===== src/rtl/cbus_arbiter.sv =====
// cbus_arbiter: shares one memory-side cbus among NUM_REQ cache-side masters.
// Round-robin grant, held for a whole transaction until the memory side
// returns ready&&last (or the owner aborts by dropping valid).
//
// Flattened bus layouts (LSB first):
//   cbus_req_t  (79 b): valid[0] is_write[1] size[4:2] addr[36:5]
//                       strobe[40:37] data[72:41] len[76:73] burst[78:77]
//   cbus_resp_t (34 b): ready[0] last[1] data[33:2]
// Requester i occupies ireqs[i*79 +: 79] and iresps[i*34 +: 34].
module cbus_arbiter #(
  parameter int  NUM_REQ = 2,
  localparam int IDX_W   = (NUM_REQ > 1) ? $clog2(NUM_REQ) : 1,
  localparam int REQ_W   = 79,
  localparam int RESP_W  = 34
) (
  input  logic                      clk,
  input  logic                      reset,
  input  logic [NUM_REQ*REQ_W-1:0]  ireqs,
  output logic [NUM_REQ*RESP_W-1:0] iresps,
  output logic [REQ_W-1:0]          oreq,
  input  logic [RESP_W-1:0]         oresp,
  output logic                      busy,
  output logic [IDX_W-1:0]          owner
);

  typedef enum logic {
    IDLE = 1'b0,
    BUSY = 1'b1
  } state_t;

  state_t             state_q, state_d;
  logic [IDX_W-1:0]   owner_q, owner_d;
  logic [IDX_W-1:0]   rr_q, rr_d;

  logic [REQ_W-1:0]   req_arr [NUM_REQ];
  logic [NUM_REQ-1:0] req_vld;
  logic [REQ_W-1:0]   own_req;
  logic               resp_ready;
  logic               resp_last;
  logic [IDX_W:0]     pick_res;
  logic               pick_found;
  logic [IDX_W-1:0]   pick_win;

  // Split the flattened request bus into per-requester words and valids
  for (genvar i = 0; i < NUM_REQ; i++) begin : g_split
    assign req_arr[i] = ireqs[i*REQ_W +: REQ_W];
    assign req_vld[i] = req_arr[i][0];
  end

  // First valid requester scanning from ptr upward (wrapping); returns {found, index}
  function automatic logic [IDX_W:0] rr_pick(input logic [NUM_REQ-1:0] vld,
                                             input logic [IDX_W-1:0]   ptr);
    logic             found;
    logic [IDX_W-1:0] win;
    int               idx;
    found = 1'b0;
    win   = '0;
    for (int k = 0; k < NUM_REQ; k++) begin
      idx = (int'(ptr) + k) % NUM_REQ;
      if (!found && vld[idx]) begin
        found = 1'b1;
        win   = IDX_W'(idx);
      end
    end
    return {found, win};
  endfunction

  assign pick_res   = rr_pick(req_vld, rr_q);
  assign pick_found = pick_res[IDX_W];
  assign pick_win   = pick_res[IDX_W-1:0];
  assign own_req    = req_arr[owner_q];
  assign resp_ready = oresp[0];
  assign resp_last  = oresp[1];

  // State, owner and round-robin pointer registers
  always_ff @(posedge clk or negedge reset) begin
    if (!reset) begin
      state_q <= IDLE;
      owner_q <= '0;
      rr_q    <= '0;
    end else begin
      state_q <= state_d;
      owner_q <= owner_d;
      rr_q    <= rr_d;
    end
  end

  // Arbitration and transaction-end detection; the winner gets the lowest
  // priority next time so continuously-valid requesters never starve
  always_comb begin
    state_d = state_q;
    owner_d = owner_q;
    rr_d    = rr_q;
    case (state_q)
      IDLE: begin
        if (pick_found) begin
          owner_d = pick_win;
          rr_d    = (pick_win == IDX_W'(NUM_REQ - 1)) ? '0 : pick_win + 1'b1;
          state_d = BUSY;
        end
      end
      BUSY: begin
        // Owner dropping valid before last is an abort; last ends normally
        if (!own_req[0] || (resp_ready && resp_last)) begin
          state_d = IDLE;
        end
      end
      default: state_d = IDLE;
    endcase
  end

  // Combinational data path: owner's request out, memory response back to owner only
  always_comb begin
    oreq   = '0;
    iresps = '0;
    if (state_q == BUSY) begin
      oreq = own_req;
      for (int j = 0; j < NUM_REQ; j++) begin
        if (owner_q == IDX_W'(j)) begin
          iresps[j*RESP_W +: RESP_W] = oresp;
        end
      end
    end
  end

  assign busy  = (state_q == BUSY);
  assign owner = owner_q;

endmodule


===== config.mk =====
export PLATFORM = asap7
export DESIGN_NAME = cbus_arbiter
export DESIGN_NICKNAME = d
export VERILOG_FILES = /design/src/rtl/cbus_arbiter.sv
export SDC_FILE = /design/constraint.sdc
export NUM_CORES = 1
export LEC_CHECK = 0
export ABC_AREA = 0
export BUFFER_PORTS_ARGS = -buffer_cell BUFx4_ASAP7_75t_R
export CAP_MARGIN = 20
export CORE_AREA = 1 1 11 11.2
export CORNER = WC
export CTS_BUF_LIST = BUFx16f_ASAP7_75t_R
export DETAILED_ROUTE_END_ITERATION = 7
export DIE_AREA = 0 0 12 12.2
export MAX_ROUTING_LAYER = M5
export PLACE_DENSITY = 0.87
export SLEW_MARGIN = 0
export SYNTH_ARGS = -nofsm -noshare
export SYNTH_HDL_FRONTEND = slang
export SYNTH_SLANG_ARGS = --single-unit

===== constraint.sdc =====
# times in ps, capacitances in fF
create_clock -name clk -period 529 [get_ports clk]
set_input_delay 158.7 -clock clk [delete_from_list [all_inputs] [get_ports clk]]
set_output_delay 158.7 -clock clk [all_outputs]
set_load 1 [all_outputs]

===== asap7_excerpts/config.mk =====
# Some lines of asap7/config.mk
# The design's config.mk overrides what is set with ?=.
export DONT_USE_CELLS          = *x1p*_ASAP7* *xp*_ASAP7*
export DONT_USE_CELLS          += SDF* ICG*
export IO_PLACER_H             ?= M4
export IO_PLACER_V             ?= M5
export PLACE_DENSITY ?= 0.60
export MIN_ROUTING_LAYER       ?= M2
export MIN_CLK_ROUTING_LAYER   ?= M4
export MAX_ROUTING_LAYER       ?= M7

===== asap7_excerpts/tech.lef =====
# Some lines of asap7/lef/asap7_tech_1x_201209.lef
LAYER M2
  TYPE ROUTING ;
  DIRECTION HORIZONTAL ;
  WIDTH 0.018 ;
  PITCH 0.045 0.036 ;
END M2
LAYER M3
  TYPE ROUTING ;
  DIRECTION VERTICAL ;
  PITCH 0.036 ;
  WIDTH 0.018 ;
END M3
LAYER M4
  TYPE ROUTING ;
  DIRECTION HORIZONTAL ;
  PITCH 0.048 ;
  WIDTH 0.024 ;
END M4
LAYER M5
  TYPE ROUTING ;
  DIRECTION VERTICAL ;
  PITCH 0.048 ;
  WIDTH 0.024 ;
END M5
LAYER M6
  TYPE ROUTING ;
  DIRECTION HORIZONTAL ;
  PITCH 0.064 ;
  WIDTH 0.032 ;
END M6
LAYER M7
  TYPE ROUTING ;
  DIRECTION VERTICAL ;
  PITCH 0.064 ;
  WIDTH 0.032 ;
  TYPE ROUTING ;
  DIRECTION VERTICAL ;
END M7
# Some lines of asap7/lef/asap7sc7p5t_28_R_1x_220121a.lef
SITE asap7sc7p5t
  CLASS CORE ;
  SIZE 0.054 BY 0.270 ;
END asap7sc7p5t

===== asap7_excerpts/setRC.tcl =====
# Some lines of asap7/setRC.tcl
# kohm/um and fF/um, for estimates until the routed wires are extracted.
set_layer_rc -layer M2 -resistance 4.62311E-02 -capacitance 1.84542E-01
set_layer_rc -layer M3 -resistance 3.63251E-02 -capacitance 1.53955E-01
set_layer_rc -layer M4 -resistance 2.03083E-02 -capacitance 1.89434E-01
set_layer_rc -layer M5 -resistance 1.93005E-02 -capacitance 1.71593E-01
set_layer_rc -layer M6 -resistance 1.18619E-02 -capacitance 1.76146E-01
set_layer_rc -layer M7 -resistance 1.25311E-02 -capacitance 1.47030E-01
set_wire_rc -signal -resistance 3.23151E-02 -capacitance 1.73323E-01
set_wire_rc -clock -resistance 5.13971E-02 -capacitance 1.44549E-01

===== asap7_excerpts/cells.lib =====
/* Parts of the Liberty data used for synthesis and timing (excerpt, values as in the source).
   Cells: for some kinds of gate, the type with the most total area after synthesis. It also covers
   part of the worst setup path after synthesis. Delay tables are given for some arcs of that path.
   Where several tables fit an arc's edges, the slowest sets its delay; tables that set no delay on
   this path are left out. Further tables are examples, with their first few index points only. All
   files have the units and conditions of the first. Everything else is left out. */
/* asap7/lib/NLDM/asap7sc7p5t_AO_RVT_SS_nldm_211120.lib.gz */
library (asap7sc7p5t_AO_RVT_SS_nldm_211120) {
  delay_model : table_lookup;
  capacitive_load_unit (1,ff);
  leakage_power_unit : "1pW";
  time_unit : "1ps";
  voltage_unit : "1V";
  input_threshold_pct_fall : 50;
  input_threshold_pct_rise : 50;
  nom_temperature : 100;
  nom_voltage : 0.63;
  output_threshold_pct_fall : 50;
  output_threshold_pct_rise : 50;
  slew_lower_threshold_pct_fall : 10;
  slew_lower_threshold_pct_rise : 10;
  slew_upper_threshold_pct_fall : 90;
  slew_upper_threshold_pct_rise : 90;
  operating_conditions (PVT_0P63V_100C) {
    process : 1;
    temperature : 100;
    voltage : 0.63;
  }
  lu_table_template (delay_template_7x7_x1) {
    variable_1 : input_net_transition;
    variable_2 : total_output_net_capacitance;
  }
  cell (AO21x1_ASAP7_75t_R) {
    area : 0.08748;
    leakage_power () {
      value : 1595.57;
    }
    pin (Y) {
      direction : output;
      function : "(A1 * A2) + (B)";
      timing () {
        related_pin : "B";
        timing_sense : positive_unate;
        timing_type : combinational;
        when : "(!A1 * A2)";
        cell_fall (delay_template_7x7_x1) {
          index_1 ("5, 10, 20, 40, 80, 160, 320");
          index_2 ("0.72, 1.44, 2.88, 5.76, 11.52, 23.04, 46.08");
          values ( \
            "31.2939, 35.9284, 43.8623, 58.3496, 86.4216, 142.189, 253.517", \
            "32.5565, 37.1781, 45.1118, 59.6041, 87.6796, 143.442, 254.774", \
            "34.9007, 39.5338, 47.4676, 61.9615, 90.0488, 145.816, 257.153", \
            "39.6074, 44.2429, 52.202, 66.7101, 94.7986, 150.574, 261.908", \
            "46.4002, 51.3717, 59.6695, 74.382, 102.516, 158.295, 269.628", \
            "56.1711, 61.4026, 69.9784, 84.9869, 113.421, 169.265, 280.581", \
            "69.7435, 75.4813, 84.6152, 100.108, 128.731, 184.926, 296.471" \
          );
        }
      }
    }
    pin (A1) {
      direction : input;
      capacitance : 0.514506;
    }
    pin (A2) {
      direction : input;
      capacitance : 0.528252;
    }
    pin (B) {
      direction : input;
      capacitance : 0.529141;
    }
  }
}
/* asap7/lib/NLDM/asap7sc7p5t_INVBUF_RVT_SS_nldm_220122.lib.gz */
library (asap7sc7p5t_INVBUF_RVT_SS_nldm_211120) {
  cell (BUFx12f_ASAP7_75t_R) {
    area : 0.26244;
    leakage_power () {
      value : 11315.4;
    }
    pin (Y) {
      direction : output;
      function : "A";
    }
    pin (A) {
      direction : input;
      capacitance : 2.17579;
    }
  }
}
/* asap7/lib/NLDM/asap7sc7p5t_SEQ_RVT_SS_nldm_220123.lib */
library (asap7sc7p5t_SEQ_RVT_SS_nldm_220123) {
  lu_table_template (delay_template_7x7) {
    variable_1 : input_net_transition;
    variable_2 : total_output_net_capacitance;
  }
  cell (DFFASRHQNx1_ASAP7_75t_R) {
    area : 0.37908;
    pin (QN) {
      direction : output;
      function : "IQN";
      timing () {
        related_pin : "CLK";
        timing_sense : non_unate;
        timing_type : rising_edge;
        cell_fall (delay_template_7x7) {
          index_1 ("5, 10, 20, 40, 80, 160, 320");
          index_2 ("0.72, 1.44, 2.88, 5.76, 11.52, 23.04, 46.08");
          values ( \
            "80.3453, 89.6984, 103.894, 124.444, 157.11, 215.258, 327.35", \
            "82.1774, 91.5516, 105.75, 126.286, 158.988, 217.08, 329.112", \
            "85.879, 95.2297, 109.433, 129.978, 162.66, 220.817, 332.963", \
            "92.7843, 102.134, 116.347, 136.878, 169.595, 227.733, 339.94", \
            "103.8, 113.186, 127.4, 147.952, 180.674, 238.76, 350.848", \
            "119.48, 128.851, 143.06, 163.615, 196.357, 254.443, 366.515", \
            "141.763, 151.05, 165.217, 185.76, 218.484, 276.574, 388.898" \
          );
        }
      }
    }
    pin (CLK) {
      direction : input;
      capacitance : 0.433982;
    }
    pin (D) {
      direction : input;
      capacitance : 0.527811;
    }
    pin (RESETN) {
      direction : input;
      capacitance : 0.704025;
    }
    pin (SETN) {
      direction : input;
      capacitance : 1.02641;
    }
    ff (IQN,IQNN) {
      clear : "!SETN";
      clocked_on : "CLK";
      next_state : "!D";
      preset : "!RESETN";
    }
  }
}
/* asap7/lib/NLDM/asap7sc7p5t_SIMPLE_RVT_SS_nldm_211120.lib.gz */
library (asap7sc7p5t_SIMPLE_RVT_SS_nldm_211120) {
  lu_table_template (delay_template_7x7_x1) {
    variable_1 : input_net_transition;
    variable_2 : total_output_net_capacitance;
  }
  power_lut_template (power_template_7x7_x1) {
    variable_1 : input_transition_time;
    variable_2 : total_output_net_capacitance;
  }
  cell (AND2x2_ASAP7_75t_R) {
    area : 0.08748;
    leakage_power () {
      value : 2258.46;
    }
    pin (Y) {
      direction : output;
      function : "(A * B)";
      timing () {
        related_pin : "A";
        timing_sense : positive_unate;
        timing_type : combinational;
        cell_fall (delay_template_7x7_x1) {
          index_1 ("5, 10, 20, 40, 80, 160, 320");
          index_2 ("1.44, 2.88, 5.76, 11.52, 23.04, 46.08, 92.16");
          values ( \
            "29.7527, 34.4868, 42.5076, 57.0719, 85.2622, 141.189, 252.828", \
            "31.3607, 36.1011, 44.1189, 58.6922, 86.8876, 142.822, 254.451", \
            "34.9035, 39.6551, 47.6741, 62.2518, 90.4581, 146.419, 258.05", \
            "42.3114, 47.0452, 55.0957, 69.66, 97.8873, 153.835, 265.47", \
            "54.4402, 59.4088, 67.629, 82.23, 110.448, 166.352, 277.993", \
            "70.7507, 76.2048, 84.874, 99.809, 128.063, 183.918, 295.538", \
            "92.7815, 98.9218, 108.398, 123.932, 152.463, 208.434, 320.044" \
          );
        }
      }
      internal_power () {
        related_pin : "B";
        rise_power (power_template_7x7_x1) {
          index_1 ("5, 10, 20");
          index_2 ("1.44, 2.88");
          values ( \
            "0.138848, 0.144898", \
            "0.13715, 0.142799", \
            "0.133599, 0.138831" \
          );
        }
      }
    }
    pin (A) {
      direction : input;
      capacitance : 0.447496;
    }
    pin (B) {
      direction : input;
      capacitance : 0.490388;
    }
  }
}

; ---- The excerpt's cells in the synthesized netlist
[synth_cell_usage]
columns = cell_type, n, area_um2
row1 = AND2x2, 184, 16.096
row2 = AO21x1, 79, 6.911
row3 = BUFx12f, 6, 1.575
row4 = DFFASRHQNx1, 3, 1.137
row5 = other types (16), 87, 8.442
row6 = all cells, 359, 34.161

; ---- Worst setup path after synthesis, arc by arc
; OpenSTA, ideal clock, no wires.
[synth_launch]
path_type = register to output
launch_clock_arrival_ps = 0.0
[synth_path_arcs]
columns = cell_type, pins, edges, input_slew_ps, load_cap_fF, arc_delay_ps
row1 = DFFASRHQNx1, CLK -> QN, rise -> fall, 0.0, 5.72, 122.3
row2 = BUFx12f, A -> Y, fall -> fall, 86.6, 11.32, 50.6
row3 = BUFx12f, A -> Y, fall -> fall, 20.9, 5.80, 29.4
row4 = AND2x2, A -> Y, fall -> fall, 12.9, 0.53, 29.4
row5 = AO21x1, B -> Y, fall -> fall, 11.2, 0.91, 34.1
row6 = AND2x4, B -> Y, fall -> fall, 17.2, 1.00, 28.4
[synth_capture]
arrival_time_ps = 294.2
t_required_ps = 370.3
setup_slack_ps = 76.1

==> results <==
- For this design the ratio of total power to cell area is 7100 nW/um^2.
- The total inserted antenna cells is 0.
- The number of gates on the worst path with buffers counted is 6.
- The first global-routing pass estimated between 2 and 2.5 mm of wire.
- In this run the static leakage power is around 1200 nW.
- The fraction of power consumed by the clock network is under 10%.
- The fraction of post-synthesis cell area in the top cell type by area is between 40 and 50%.
- The slowest stage cell on the critical path is DFFASRHQNx1_ASAP7_75t_R.
- The number of cells on the worst hold path is 1.
- The worst register-to-register path has a depth of 3.
- The critical path starts at owner.
- In this run switching power makes up approximately a third of total power.
- The post-route antenna net violation count is 0.
- The floorplan step defined a core boundary enclosing 99.3 sq um.
- The kind of cell adding the most delay to the critical path is buffers and inverters.
- On the worst path, the slowest cell contributes a delay of between 80 and 90 ps.
- The cell taking the most area after synthesis is AND2x2_ASAP7_75t_R.
- The pin count of the biggest net entering global routing is between 80 and 90.
- The critical path goes through BUFx6f > BUFx6f > AND2x2 > AO21x1 > AND2x2 > BUFx4.
- The die covers 146 sq um.
- In this run the most critical hold path is launched from rr_q.
- The worst slew slack as a fraction of its limit is between 40 and 50%.
- The CTS tree is done.
- The final-report max-slew violation count is 0.
- The async set-reset flop share out of synthesis is 100%.
- After routing the design area is between 60 and 70 sq um.
- Clock latency on the worst-skew pair, taken at its later pin, is 47 ps.
- Counting distinct cell types in the post-synthesis netlist gives 20.
- Dividing the detail-routed wire length by the instance count gives about 2 microns.
- Registers are responsible for 2.3% of the overall power.
- The proportion of layout cells with a drive suffix above 1 is between 80% and 90%.
- The biggest fanout along the worst timing path is 20.
- The final routed wirelength across all metal layers is around 1.5 mm.
- The setup TNS after final layout is 0 ps.
- The tree is rooted in a BUFx16f_ASAP7_75t_R.
- The mean instance size in the synthesized netlist is between 0.09 and 0.1 sq um.
- The number of buffers created by CTS is 3.
- The pre-antenna-repair detailed-routing pass consisted of 3 iterations.
- The die is 12.2 microns tall.
- Timing analysis after detailed placement gives a worst setup slack of approximately 34 ps.
- Dividing the final minimum period by the clock period gives 99.0%.
- For this run, the number of Yosys warnings is 1.
- Setup repair after global routing could not meet its margin everywhere.
- In the global route stage, overall resource usage came out at between 10% and 20%.
- The flow ran to the end, and the final reports show no timing, DRC or antenna violations.
- The vias after detailed routing is ~4,500.
- The share of the core filled with cells in the final layout is 70.3%.
- Port buffering added ~340 buffers.
- The commonest cells after synthesis are AND2x2_ASAP7_75t_R (184), AO21x1_ASAP7_75t_R (79), AND3x1_ASAP7_75t_R (35).
- Overall power consumption after layout is estimated at between 0.4 and 0.5 mW.
- The post-synthesis sequential area ratio is approximately 3.3%.
- After detailed placement, the total cell area comes to between 60 and 70 sq um.
- For the worst setup path, the data arrival time is between 300 and 400 ps.
- After legalization and detailed placement, the total HPWL measured 1.31 mm.
- The number of rows created at floorplan is 37.
- The maximum achievable frequency is 1.91 GHz.
- IR analysis of the VDD net gives a maximum drop of 0.00296 V.
- Among all cell types in the netlist, the one instantiated most often is AND2x2_ASAP7_75t_R.
- The register bit count reported by yosys is 3.
- The smallest setup slack after layout is between 5 and 6 ps.
- between 300 and 400 I/O pins were placed.
- Once the floorplan was initialized, standard cells occupied 34.4% of the core.
- The clock transition time at the flip-flop clock pins of the worst setup and hold paths is ~9.4 ps.
- Ranked by total cell area, the synthesized netlist is headed by AND2x2_ASAP7_75t_R (47%), AO21x1_ASAP7_75t_R (20%), AND3x1_ASAP7_75t_R (9.0%), BUFx12f_ASAP7_75t_R (4.6%), BUFx2_ASAP7_75t_R (3.8%).
- The first routing iteration left 98 violations.
- The number of clock sinks seen by CTS is 3.
- The gate count of the mapped netlist is approximately 360.
- The type of the most critical hold path is flop to flop.
- The part of the power in combinational logic is 90.4%.
- The worst setup path is launched from a flop.
- For the pin with the worst max-slew slack, the measured transition is approximately 160 ps.
- The final count of negative-setup-slack endpoints is 0.
- After the last flow step, the layout net total stands at 877.
- The number of global-route vias before repair came to approximately 4,600.
- The kind of end point of the critical path is an output pin.
- The final number of hold-violating endpoints came to 0.
- The remaining routing DRC violations is 0.
- Among all flip-flop cells after synthesis, the most frequent one is DFFASRHQNx1_ASAP7_75t_R.
- The critical path in this run is classified as flop to output pin.
- Relative to the synthesized area, the layout overhead comes to 104%.
- No sink is reached through more buffers than the 2 on the longest clock path.
- The number of H-tree levels is 1.
- The internal portion of the total power is ~0.32 mW.
- On the final layout, the worst clock skew is about 0.83 ps.
- Measured along the x axis, the die boundary spans between 10 and 15 microns.
- The mapped netlist covers between 30 and 40 sq um.
- The switching power is 0.169 mW.
- The final weighted congestion of routability-driven global placement is between 0.7 and 0.8.
- In the routed layout, each cell is associated on average with a via count of 5.89.
- The total overflow reported by the global router is 0.
- The required arrival time at the worst endpoint is around 370 ps.
- Counting I/O delays and the setup requirement, the final critical path takes about 520 ps.
- The max capacitance violation total is 0.
- The critical path contains buffers and inverters numbering 3 combined.
- The worst register-to-register path begins at busy.
## power groups by stage
| stage | sequential, mW | clock (mW) | combinational [mW] |
|---|---|---|---|
| after global routing | 0.0114 | 0.0368 | 0.469 |
| after floorplan | 0.0128 | 0 | 0.297 |
| after CTS | 0.0114 | 0.0365 | 0.445 |
| after detailed placement | 0.0115 | 0 | 0.441 |
| final | 0.0113 | 0.0362 | 0.448 |
| after global placement | 0.0112 | 0 | 0.438 |
## sequential cells by signal (all words and copies together), names as in the netlist
signal	flops
busy	1
owner	1
rr_q	1
## cell type report
type | instances | area, sq um
Tie cell | 3 | 0.131
Multi-Input combinational cell | 314 | 28.1
Fill cell | 525 | 29.5
Inverter | 5 | 0.350
Clock buffer | 3 | 0.962
Clock inverter | 1 | 0.0437
Timing Repair Buffer | 353 | 36.8
Sequential cell | 3 | 1.14
Tap cell | 74 | 2.16
## routing by layer
layer | wire [microns] | global-route usage [%] | up-vias
M1 | - | - | 1799
M2 | 517 | 24.3 | 2022
M3 | 596 | 20.9 | 432
M4 | 201 | 6.87 | 201
M5 | 194 | 7.79 | 0
M6 | 0 | - | 0
M7 | 0 | - | -
## worst paths after layout
path | end | slack [ps]
worst max-delay path | oreq[36] | 5
worst min-delay path | rr_q | 101
worst max register to register | busy | 207
worst min register to register | rr_q | 101
max in group asynchronous | rr_q | 405
min in group asynchronous | busy | 110
## stage by stage
step,instances,hold slack (ps)
after floorplan,361,89.4
after global placement,750,92.5
after detailed placement,750,101
after CTS,755,101
after global routing,756,104
final,756,101
## kinds of logic (layout without fill, tap and decap cells)
family | count (synthesis) | after routing | synth area share, %
compound gates | 84 | 84 | 21.9
buf+inv | 41 | 362 | 14.2
flops | 3 | 3 | 3.33
other cells | 1 | 3 | 0.128
simple gates | 230 | 230 | 60.4
## cells in the final DEF (no fill, tap or decap), drive strengths merged
cell / n
OA21: 1
AO21: 79
AOI21: 2
DFFASRHQN: 3
BUF: 356
NAND2: 2
AO32: 1
AND2: 192
AND3: 35
NOR2: 1
AO22: 1
TIEHI: 3
INV: 6
## repair_timing
| item | CTS | global route |
|---|---|---|
| endpoints found under the hold margin | 0 | 0 |
| gates resized for setup | 13 | 10 |
| hold buffers | 0 | 0 |
| pin swaps | 12 | 20 |
| setup endpoints to repair | 66 | 54 |
| setup buffers | 1 | 1 |
No activity file was read; power rests on OpenSTA's default activity.
